--- src/rtl/pc_fetch_if.sv ---
// rtl/pc_fetch_if.sv - instruction memory port between the fetch stage and the 4K IM
interface pc_fetch_if;
  logic [29:0] im_addr;
  logic [31:0] im_dout;

  // fetch stage drives the word address and reads the returned instruction
  modport master (output im_addr, input im_dout);
  // instruction memory answers combinationally
  modport slave (input im_addr, output im_dout);
endinterface

--- src/rtl/pc_fetch.sv ---
// rtl/pc_fetch.sv - PC, instruction register and next-PC logic with one delay slot
module pc_fetch #(
  parameter logic [31:0] RESET_PC = 32'h0000_0000
) (
  input  logic              clk,
  input  logic              rst_n,
  input  logic              stall,
  input  logic              halt,
  input  logic [1:0]        npc_sel,
  input  logic              br_taken,
  input  logic [31:0]       rs_data,
  pc_fetch_if.master        imem,
  output logic [31:0]       pc,
  output logic [31:0]       ir,
  output logic [31:0]       ir_pc,
  output logic [31:0]       ir_pc_plus4,
  output logic              ir_valid,
  output logic              addr_err
);

  typedef enum logic [1:0] {S_BOOT, S_RUN, S_HALT} state_e;

  state_e      state_q, state_d;
  logic [31:0] pc_q, pc_d;
  logic [31:0] ir_q, ir_d;
  logic [31:0] ir_pc_q, ir_pc_d;
  logic        ir_valid_q, ir_valid_d;
  logic        addr_err_q, addr_err_d;

  logic        load_en;
  logic        redirect_en;
  logic        halt_en;
  logic [31:0] pc_plus4;
  logic [31:0] br_target;
  logic [31:0] j_target;
  logic [31:0] jr_target;
  logic [31:0] npc;

  // state register; reset lands in BOOT so the first fetch needs no redirect
  always_ff @(posedge clk or negedge rst_n) begin
    if (!rst_n) state_q <= S_BOOT;
    else        state_q <= state_d;
  end

  // next state: BOOT leaves on the first unstalled edge, HALT is left only by reset
  always_comb begin
    state_d = state_q;
    case (state_q)
      S_BOOT:  if (!stall) state_d = S_RUN;
      S_RUN:   if (halt)   state_d = S_HALT;
      S_HALT:  state_d = S_HALT;
      default: state_d = S_BOOT;
    endcase
  end

  // control outputs: halt wins over stall, redirects only apply while running
  always_comb begin
    load_en     = 1'b0;
    redirect_en = 1'b0;
    halt_en     = 1'b0;
    case (state_q)
      S_BOOT: load_en = !stall;
      S_RUN: begin
        halt_en     = halt;
        load_en     = !halt && !stall;
        redirect_en = !halt && !stall;
      end
      default: ;
    endcase
  end

  assign pc_plus4    = pc_q + 32'd4;
  assign ir_pc_plus4 = ir_pc_q + 32'd4;
  assign br_target   = ir_pc_plus4 + {{14{ir_q[15]}}, ir_q[15:0], 2'b00};
  assign j_target    = {ir_pc_plus4[31:28], ir_q[25:0], 2'b00};
  assign jr_target   = {rs_data[31:2], 2'b00};

  // next-PC select for the instruction currently in IR
  always_comb begin
    npc = pc_plus4;
    case (npc_sel)
      2'b01:   if (br_taken) npc = br_target;
      2'b10:   npc = j_target;
      2'b11:   npc = jr_target;
      default: npc = pc_plus4;
    endcase
  end

  // datapath next state; the word fetched on a redirect edge is the delay slot and is kept
  always_comb begin
    pc_d       = pc_q;
    ir_d       = ir_q;
    ir_pc_d    = ir_pc_q;
    ir_valid_d = ir_valid_q;
    addr_err_d = addr_err_q;
    if (load_en) begin
      ir_d       = imem.im_dout;
      ir_pc_d    = pc_q;
      ir_valid_d = 1'b1;
      pc_d       = redirect_en ? npc : pc_plus4;
    end
    if (redirect_en && (npc_sel == 2'b11) && (rs_data[1:0] != 2'b00)) addr_err_d = 1'b1;
    if (halt_en) ir_valid_d = 1'b0;
  end

  // datapath registers with asynchronous clear
  always_ff @(posedge clk or negedge rst_n) begin
    if (!rst_n) begin
      pc_q       <= RESET_PC;
      ir_q       <= 32'd0;
      ir_pc_q    <= 32'd0;
      ir_valid_q <= 1'b0;
      addr_err_q <= 1'b0;
    end else begin
      pc_q       <= pc_d;
      ir_q       <= ir_d;
      ir_pc_q    <= ir_pc_d;
      ir_valid_q <= ir_valid_d;
      addr_err_q <= addr_err_d;
    end
  end

  assign imem.im_addr = pc_q[31:2];
  assign pc           = pc_q;
  assign ir           = ir_q;
  assign ir_pc        = ir_pc_q;
  assign ir_valid     = ir_valid_q;
  assign addr_err     = addr_err_q;

endmodule
--- src/flat_wrapper.sv ---
// flat-port wrapper written by rule: the top's interface ports become plain ports
module pc_fetch_flat 
#(
  parameter logic [31:0] RESET_PC = 32'h0000_0000
)
  (clk, rst_n, stall, halt, npc_sel, br_taken, rs_data, pc, ir, ir_pc, ir_pc_plus4, ir_valid, addr_err, imem_im_addr, imem_im_dout);
  pc_fetch_if imem_i ();
  input  logic clk;
  input  logic rst_n;
  input  logic stall;
  input  logic halt;
  input  logic [1:0] npc_sel;
  input  logic br_taken;
  input  logic [31:0] rs_data;
  output logic [31:0] pc;
  output logic [31:0] ir;
  output logic [31:0] ir_pc;
  output logic [31:0] ir_pc_plus4;
  output logic ir_valid;
  output logic addr_err;
  output wire logic [$bits(imem_i.im_addr)-1:0] imem_im_addr;
  input wire logic [$bits(imem_i.im_dout)-1:0] imem_im_dout;
  assign imem_im_addr = imem_i.im_addr;
  assign imem_i.im_dout = imem_im_dout;
  pc_fetch #(.RESET_PC(RESET_PC)) u_core (.clk(clk), .rst_n(rst_n), .stall(stall), .halt(halt), .npc_sel(npc_sel), .br_taken(br_taken), .rs_data(rs_data), .imem(imem_i), .pc(pc), .ir(ir), .ir_pc(ir_pc), .ir_pc_plus4(ir_pc_plus4), .ir_valid(ir_valid), .addr_err(addr_err));
endmodule
--- config.mk ---
export PLATFORM = ihp-sg13g2
export DESIGN_NAME = pc_fetch_flat
export DESIGN_NICKNAME = d
export VERILOG_FILES = /design/src/rtl/pc_fetch_if.sv /design/src/rtl/pc_fetch.sv /design/src/flat_wrapper.sv
export SDC_FILE = /design/constraint.sdc
export NUM_CORES = 1
export LEC_CHECK = 0
export ABC_AREA = 1
export BUFFER_PORTS_ARGS = -buffer_cell sg13g2_buf_2
export CAP_MARGIN = 20
export CORE_MARGIN = 20
export CORE_UTILIZATION = 40
export CTS_CLUSTER_DIAMETER = 120
export CTS_CLUSTER_SIZE = 6
export DETAILED_ROUTE_END_ITERATION = 16
export HOLD_SLACK_MARGIN = 0.1
export PLACE_DENSITY_LB_ADDON = 0.15
export SETUP_SLACK_MARGIN = 0.15
export SYNTH_ARGS = -nofsm -noshare
export SYNTH_HDL_FRONTEND = slang
export SYNTH_SLANG_ARGS = --single-unit
--- constraint.sdc ---
create_clock -name clk -period 4.2 [get_ports clk]
set_input_delay 0.21 -clock clk [delete_from_list [all_inputs] [get_ports clk]]
set_output_delay 0.21 -clock clk [all_outputs]
set_load 0.005 [all_outputs]
### Word-level counts from Yosys, hierarchy flattened

Index checks and enable logic that the tools add are counted.

* input bits: 71
* bits in latches: 0
* memories kept: 0
* output and inout port bits: 160
* memory bits (writable): 0
* logic and storage cells: 36
* flip-flop bits (word level): 100
* bits in read-only memories: 0

* shifts and indexed selects: 0
* add/subtract/negate cells: 3
* divide/modulo/power cells: 0
* bitwise gates (word level): 0
* equal/unequal tests: 7
* multiplexer cells: 11
* reductions and logical operators: 9
* multipliers: 0
* magnitude comparators: 0

Operator list (number)
* one-hot mux 32 bit (3 select lines): 1
* adder 32 x 3 -> 32 bit (second input constant): 2
* two-way mux 32 bit: 2
* adder 32 bit: 1
* == test 2 bit (second input constant): 3
* one-hot mux 2 bit (3 select lines): 1
* == test 2 x 1 -> 1 bit (second input constant): 2
* two-way mux 1 bit: 4
* two-way mux 2 bit: 2
* inequality test 2 bit (second input constant): 2
* nonzero test 2 bit: 2
* logical AND 1 bit: 3
* zero test 1 bit: 2
* zero test 2 bit: 1
* one-hot mux 1 bit (2 select lines): 1
* AND reduction 2 bit: 1

### Longest topological paths before layout

Gate-level depths: netlist of the first run.

* depth in word-level cells: 5
* mapped depth: 39
* depth with buffers taken out: 38

### Least setup slack after synthesis of the first run

OpenSTA, ideal clock, no wires.

* path type: flip-flop to flip-flop
* start point: reg u_core.ir_pc_q[2] (netlist: u_core.ir_pc[2])
* end point: reg u_core.pc_q[31] (netlist: u_core.pc[31])
* stages on the path, launching flop included: 36
* slack: 1.167 ns
* data required time: 4.080 ns
* arrival time: 2.913 ns
* period minus slack after synthesis: 3.033 ns
* buffers on the path: 1
* library setup time: 0.120 ns
* cell sequence: dfrbpq_1 > buf_16 > nand2_2 > nor2_2 > nand3_1 > inv_2 > nand3_1 > nor2_2 > nand2_2 > nor2_2 > nand2_2 > nor2_2 > nand2_2 > nor2_2 > nand2_2 > nor4_2 > nand4_1 > nor2_2 > nand2_2 > xnor2_1 > xnor2_1 > nor3_1 > nor3_1 > nand2_2 > nand3_1 > nand2_2 > nand2_2 > nand2_2 > nand2_2 > nand2_2 > nand2_2 > nand2_2 > nand3_1 > nand2_1 > nand2_2 > nand2_2

* word-level cells in the longest chain between the ends: 5

RTL lines
* start: declaration: RTL line pc_fetch.sv:26 `logic [31:0] ir_pc_q, ir_pc_d;`
* start signal: assignment: RTL line pc_fetch.sv:117 `ir_pc_q <= ir_pc_d;`
* adder 32 x 3 -> 32 bit: RTL line pc_fetch.sv:73 `assign ir_pc_plus4 = ir_pc_q + 32'd4;`
* named net ir_pc_plus4[25]: RTL line flat_wrapper.sv:18 `output logic [31:0] ir_pc_plus4;`
* adder 32 bit: RTL line pc_fetch.sv:74 `assign br_target = ir_pc_plus4 + {{14{ir_q[15]}}, ir_q[15:0], 2'b00};`
* two-way mux 32 bit: RTL line pc_fetch.sv:82 `2'b01: if (br_taken) npc = br_target;`
* one-hot mux 32 bit (3 select lines): RTL line pc_fetch.sv:81 `case (npc_sel)`
* two-way mux 32 bit: RTL line pc_fetch.sv:100 `pc_d = redirect_en ? npc : pc_plus4;`
* end signal: assignment: RTL line pc_fetch.sv:115 `pc_q <= pc_d;`
* end: declaration: RTL line pc_fetch.sv:24 `logic [31:0] pc_q, pc_d;`

The timed path passes the listed nets, and every way through them passes these cells.
A chain may end at the register's enable or synchronous reset.

### Worst setup path after layout of the first run

* start point: reg u_core.ir_pc_q[2] (netlist: u_core.ir_pc[2])
* end point: reg u_core.pc_q[31] (netlist: u_core.pc[31])

* word-level cells in the longest chain between the ends: 5

RTL lines (RTL line)
* adder 32 x 3 -> 32 bit (*): pc_fetch.sv:73
* adder 32 bit: pc_fetch.sv:74
* two-way mux 32 bit: pc_fetch.sv:82
* one-hot mux 32 bit (3 select lines) (*): pc_fetch.sv:81
* two-way mux 32 bit (*): pc_fetch.sv:100

Mark *: on every way between the ends. The rest lies on a longest branch, timed or not.

==> impl_metrics.toml, run 1 <==
[run_status]
status = "finished, violations left"
failed_checks = "max-fanout violations"

[die]
initial_cell_density_of_the_core_pct = 41.4
die_x_um = 216
die_height_um = 216
pin_count = 231
die_area_um2 = 46600
row_count = 45
tapCellCount = 0
fp.coreArea_um2 = 29900

[clock_network]
clock_tree.htree_level_count = 4
cts.path.max_buffers = 2
post_cts_resize_count = 0
worst_setup_hold_path_clk_slew_ns = 0.03
tritoncts = "done"
worstSkewPairLatency_ns = 0.30
cts_num_sinks = 100
cts_made_buffers = 17
cts_hold_buffers = 34
cts_post_setup_buffers_inserted = 0
clock_tree.root_cell = "sg13g2_buf_8"

[routing]
first_iter_violations = 328
metal3WireLength_um = 15500
route.final.wire_length_um = 33300
detailroute.wirelength.metal4_um = 652
detail_route.wl_per_cell_um = 27.3
dr.pass1.iters = 5
drt.antenna.violating_nets = 0
post_detailed_route_drc_marker_count = 0
vias = 6820
vias_per_cell = 5.59
route.layer.metal2.wl_um = 17100

[final_layout]
mostFrequentLayoutCells = "sg13g2_buf_2, sg13g2_nand2_1, sg13g2_inv_1, sg13g2_dfrbpq_1, sg13g2_o21ai_1"
antenna_cells_inserted = 0
fillers = 1788
layout.cells.most_common = "sg13g2_buf_2"
final_cells = 1219
drive_above_1_share_pct = 24.4
nets = 1280
finish.utilization_pct = 52.7
area_delta_synth_final_pct = 27.3
stdcell_area_um2 = 15800

[timing]
setup_repair_after_global_routing_missed_its_margin = "no"
number_of_max_fanout_violations_in_the_final_report = 1
timing_hold_violations_final = 0
timing.max_slew.rel_slack_pct = 82.7
setup_total_negative_slack_ns = 0
setup_violations = 0
fmax_ghz = 0.280
finalWorstPathRequiredPeriod_ns = 3.58
timing_max_transition_violations_final = 0
skew_ns = 0.00429
postLayoutSetupSlackWorst_ns = 0.622
timing.final.crit_share_pct = 85.2
worst-slew-pin-transition_ns = 0.434

[yosys]
synthesis.nets = 1001
synth_top_cells_by_area = "sg13g2_dfrbpq_1, sg13g2_nand2_1, sg13g2_xnor2_1"
post_synth_inst_count = 930
syn_area_per_cell_um2 = 13.3
synth_seq_cells = 100
synth_top_area_share_pct = 39.6
synthesis.area_um2 = 12400
synth-warning-count = 1
synth_cell_types = 32
ys_dominant_reg_cell = "sg13g2_dfrbpq_1"
synth-seq-area-share_pct = 39.6
synth_top_area_cell = "sg13g2_dfrbpq_1"

[setup_path]
critPathCaptureType = "register"
worst-endpoint-arrival_ns = 3.77
startpoint_type = "register"
count_of_buffer_and_inverter_cells_on_the_critical_path = 1
worstPathRequired_ns = 4.39
cpMostUsedCell = "sg13g2_nand2_2"
crit_type = "register to register"
timing.critical_path.fanout_max = 8
worst_path_dominant_cell_family = "simple AND/OR/NAND/NOR gates"
critical-path-slowest-cell = "sg13g2_dfrbpq_1"
critPathMaxStageDelay_ns = 0.27

[global_route]
antenna_found_initial = 0
overflow = 0
globalRouteTotalUtil_pct = 9.56
pin_count_of_the_biggest_net_entering_global_routing = 17
first_global_vias = 7152
grt_pass1_wl_um = 49800

[placed_design]
place.detailed.hpwl_um = 27100
buffer_ports.inserted = 230
placed_cells = 1156
preCtsSetupSlack_ns = 0.599
dpl-instance-area_um2 = 14400
place_congestion = 0.568

[power_and_ir_drop]
power_density_nw_per_um2 = 312
max-vdd-ir-drop_mv = 10.5
leakagePower_uw = 0.975

[hold_path]
hold_class = "input pin to register"

[flow_run]
cap_violations = 0
state kept, by name, summed over array words and instances, names as in the netlist:
name,count
u_core.addr_err,1
u_core.ir_valid,1
u_core.ir_pc,32
u_core.pc,32
u_core.state_q,2
u_core.ir,32
tightest hold or removal path, delay by kind of cell:
kind | cells | cell delay [ns]
AND/OR/NAND/NOR | 2 | 0.14
buffers and inverters | 1 | 0.06
power breakdown:
| part | switching (uW) | internal, uW | total, uW |
|---|---|---|---|
| Clock | 309 | 579 | 889 |
| Combinational | 1090 | 851 | 1940 |
| Sequential | 247 | 1840 | 2080 |
path summary, 6_finish.rpt:
path	end	slack (ns)	cells past startpoint	start
worst max-delay path	u_core.pc[31]	0.62	33	u_core.ir_pc[2]
worst min-delay path	u_core.state_q[0]	0.14	3	stall
worst max register to register	u_core.pc[31]	0.62	33	u_core.ir_pc[2]
worst min register to register	u_core.addr_err	0.28	2	u_core.addr_err
max in group asynchronous	u_core.pc[15]	2.70	6	rst_n
min in group asynchronous	u_core.ir[30]	0.48	2	rst_n
kinds of logic (layout without fill, tap and decap cells):
logic type | after synthesis | count (layout) | synth area share (%)
XOR/XNOR | 65 | 65 | 7.63
multiplexers | 11 | 11 | 1.61
flip-flops | 100 | 100 | 39.6
buffers and inverters | 199 | 488 | 10.2
AO/OA/AOI/OAI | 193 | 193 | 15.8
AND/OR/NAND/NOR | 362 | 362 | 25.2
stage by stage:
step	total power (uW)	hold slack, ns
2_1_floorplan	3240	0.263
4_1_cts	4960	0.111
3_5_place_dp	4030	0.275
6_report	4910	0.141
5_1_grt	5270	0.119
3_3_place_gp	4010	0.273
synth_stat cells (2+ instances only):
library cell	n
sg13g2_a21oi_1	44
sg13g2_and2_1	4
sg13g2_o21ai_1	85
sg13g2_nand2_1	147
sg13g2_nor2_2	15
sg13g2_xor2_1	7
sg13g2_nand2b_1	33
sg13g2_a21o_1	6
sg13g2_nor2_1	55
sg13g2_nand4_1	9
sg13g2_nor4_2	2
sg13g2_nor2b_2	2
sg13g2_nor2b_1	6
sg13g2_xnor2_1	58
sg13g2_nor3_1	4
sg13g2_inv_2	2
sg13g2_a22oi_1	37
sg13g2_nor3_2	5
sg13g2_mux2_1	11
sg13g2_a221oi_1	21
sg13g2_nand3_1	44
sg13g2_dfrbpq_1	100
sg13g2_nand2_2	23
sg13g2_nand3b_1	7
sg13g2_and3_1	4
sg13g2_buf_1	66
sg13g2_inv_1	128
routing by layer:
| metal | global-route usage (%) | vias to the layer above | part of all wire, % |
|---|---|---|---|
| Metal2 | 22.9 | 3069 | 51 |
| Metal3 | 16.0 | 99 | 47 |
| Metal1 | - | 3652 | - |
| Metal5 | 0 | - | 0 |
| Metal4 | 0 | 0 | 2.0 |
final cells by class:
cell class | instances | area (um^2) | share of cell area, %
multi-input combinational | 631 | 6220 | 39.5
sequential | 100 | 4900 | 31.1
timing repair buffer | 329 | 3110 | 19.8
clock buffer | 17 | 749 | 4.76
inverter | 130 | 711 | 4.51
clock inverter | 12 | 65.3 | 0.415
No activity file was read; power rests on OpenSTA's default activity.
==> inputs of run 2 (changes only) <==
- CTS_BUF_LIST: not set -> sg13g2_buf_8
==> impl_metrics.toml, run 2 (synthesis gave the netlist of run 1 again) <==
[hold_path]
hold_path.startpoint = "imem_im_dout[0]"
min_delay_path_depth = 3
worstHoldEndpoint = "u_core.ir[0]"
hold_class = "input pin to register"

[setup_path]
critPathCaptureType = "register"
critPathMaxStageDelay_ns = 0.27
r2r_setup_slk_ns = 0.60
crit_type = "register to register"
startpoint_type = "register"
worstPathRequired_ns = 4.33
r2r.worst_path.cells = 31
timing.critical_path.fanout_max = 8
timing.rr.end = "u_core.pc[30]"
worstReg2RegStart = "u_core.ir_pc[2]"
critical-path-slowest-cell = "sg13g2_dfrbpq_1"
worst-endpoint-arrival_ns = 3.72

[clock_network]
cts_post_setup_buffers_inserted = 0
cts_num_sinks = 100
worst_setup_hold_path_clk_slew_ns = 0.04
worstSkewPairLatency_ns = 0.24
clock_tree.root_cell = "sg13g2_buf_8"
cts_made_buffers = 17
tritoncts = "done"
clock_tree.htree_level_count = 4
cts_hold_buffers = 0
cts.path.max_buffers = 2
post_cts_resize_count = 0

[timing]
number_of_max_fanout_violations_in_the_final_report = 1
timing_hold_violations_final = 0
setup_violations = 0
timing_max_transition_violations_final = 0
fmax_ghz = 0.278
worst-slew-pin-transition_ns = 0.463
finalWorstPathRequiredPeriod_ns = 3.60
setup_repair_after_global_routing_missed_its_margin = "no"
timing.max_slew.rel_slack_pct = 81.5
skew_ns = 0.00515
setup_total_negative_slack_ns = 0
timing.final.crit_share_pct = 85.6

[routing]
vias = 6661
detailroute.wirelength.metal4_um = 538
dr.pass1.iters = 4
drt.antenna.violating_nets = 0
routed.top_layer = "Metal4"
vias_per_cell = 5.62
route.layer.metal2.wl_um = 16600
detail_route.wl_per_cell_um = 27.5
metal3WireLength_um = 15500
route.final.wire_length_um = 32600
post_detailed_route_drc_marker_count = 0
first_iter_violations = 319

[final_layout]
antenna_cells_inserted = 0
layout.cells.most_common = "sg13g2_buf_2"
nets = 1246
mostFrequentLayoutCells = "sg13g2_buf_2, sg13g2_nand2_1, sg13g2_inv_1, sg13g2_dfrbpq_1, sg13g2_o21ai_1"
finish.utilization_pct = 49.7
drive_above_1_share_pct = 25.1
area_delta_synth_final_pct = 20.0
fillers = 1861

[die]
die_height_um = 216
initial_cell_density_of_the_core_pct = 41.4
pin_count = 231
fp.coreArea_um2 = 29900
row_count = 45
tapCellCount = 0
die_area_um2 = 46600
die_x_um = 216

[run_status]
status = "finished, violations left"
failed_checks = "max-fanout violations"

[placed_design]
place_congestion = 0.568
buffer_ports.inserted = 230
place.detailed.hpwl_um = 27100

[global_route]
grt_pass1_wl_um = 48800
antenna_found_initial = 0
globalRouteTotalUtil_pct = 9.37
overflow = 0
first_global_vias = 7022
pin_count_of_the_biggest_net_entering_global_routing = 17

[flow_run]
cap_violations = 0

[power_and_ir_drop]
leakagePower_uw = 1.00
power_density_nw_per_um2 = 308
max-vdd-ir-drop_mv = 10.5
-- run 2: cell types whose count changed in the layout (fill, tap and decap cells not counted) --
cell and change:
sg13g2_buf_8 +16, sg13g2_buf_16 -16, sg13g2_dlygate4sd3_1 -34
-- run 2: area by class of cell --
cell class / instances / area [um^2] / area share (%)
timing repair buffer: 295 / 2560 / 17.2
clock buffer: 17 / 401 / 2.70
clock inverter: 12 / 65.3 / 0.440
sequential: 100 / 4900 / 33.0
inverter: 130 / 711 / 4.79
multi-input combinational: 631 / 6220 / 41.9
-- run 2: worst max-delay path by stage --
stage | from | endpoint | slack (ns) | cells past startpoint
final | u_core.ir_pc[2] | u_core.pc[30] | 0.60 | 31
after global routing | u_core.ir_pc[2] | u_core.pc[31] | 0.20 | 33
after CTS | u_core.ir_pc[2] | u_core.pc[31] | 0.58 | 33
after detailed placement | u_core.ir_pc[2] | u_core.pc[31] | 0.60 | 33
after global placement | u_core.ir_pc[2] | u_core.pc[31] | 0.73 | 33
after floorplan | u_core.ir_pc[2] | u_core.pc[31] | 1.17 | 35
-- run 2: routing by layer --
metal	GRT usage (%)	vias to the layer above
Metal1	-	3587
Metal2	22.0	2987
Metal3	16.1	87
Metal4	0	0
Metal5	0	-
-- run 2: critical path: cells and delay by family, from the launching register on --
kind | cells | cell delay, ns
buf+inv | 2 | 0.11
xor+xnor | 2 | 0.45
simple gates | 27 | 2.67
flops | 1 | 0.27
-- run 2: report_power, final --
part | total [uW] | switching (uW) | internal [uW]
Clock | 568 | 263 | 304
Sequential | 2080 | 249 | 1840
Combinational | 1920 | 1080 | 834
Total | 4570 | 1590 | 2970
-- run 2: per-stage QoR --
stage	instance area (um^2)	setup slack, ns	hold WS (ns)	power, uW	instances
floorplan	12400	1.17	0.263	3240	930
CTS	14900	0.579	0.108	4610	1185
global route	14900	0.195	0.101	4910	1185
finish	14900	0.605	0.131	4570	1185
global placement	14400	0.729	0.273	4010	1156
detailed placement	14400	0.599	0.275	4030	1156
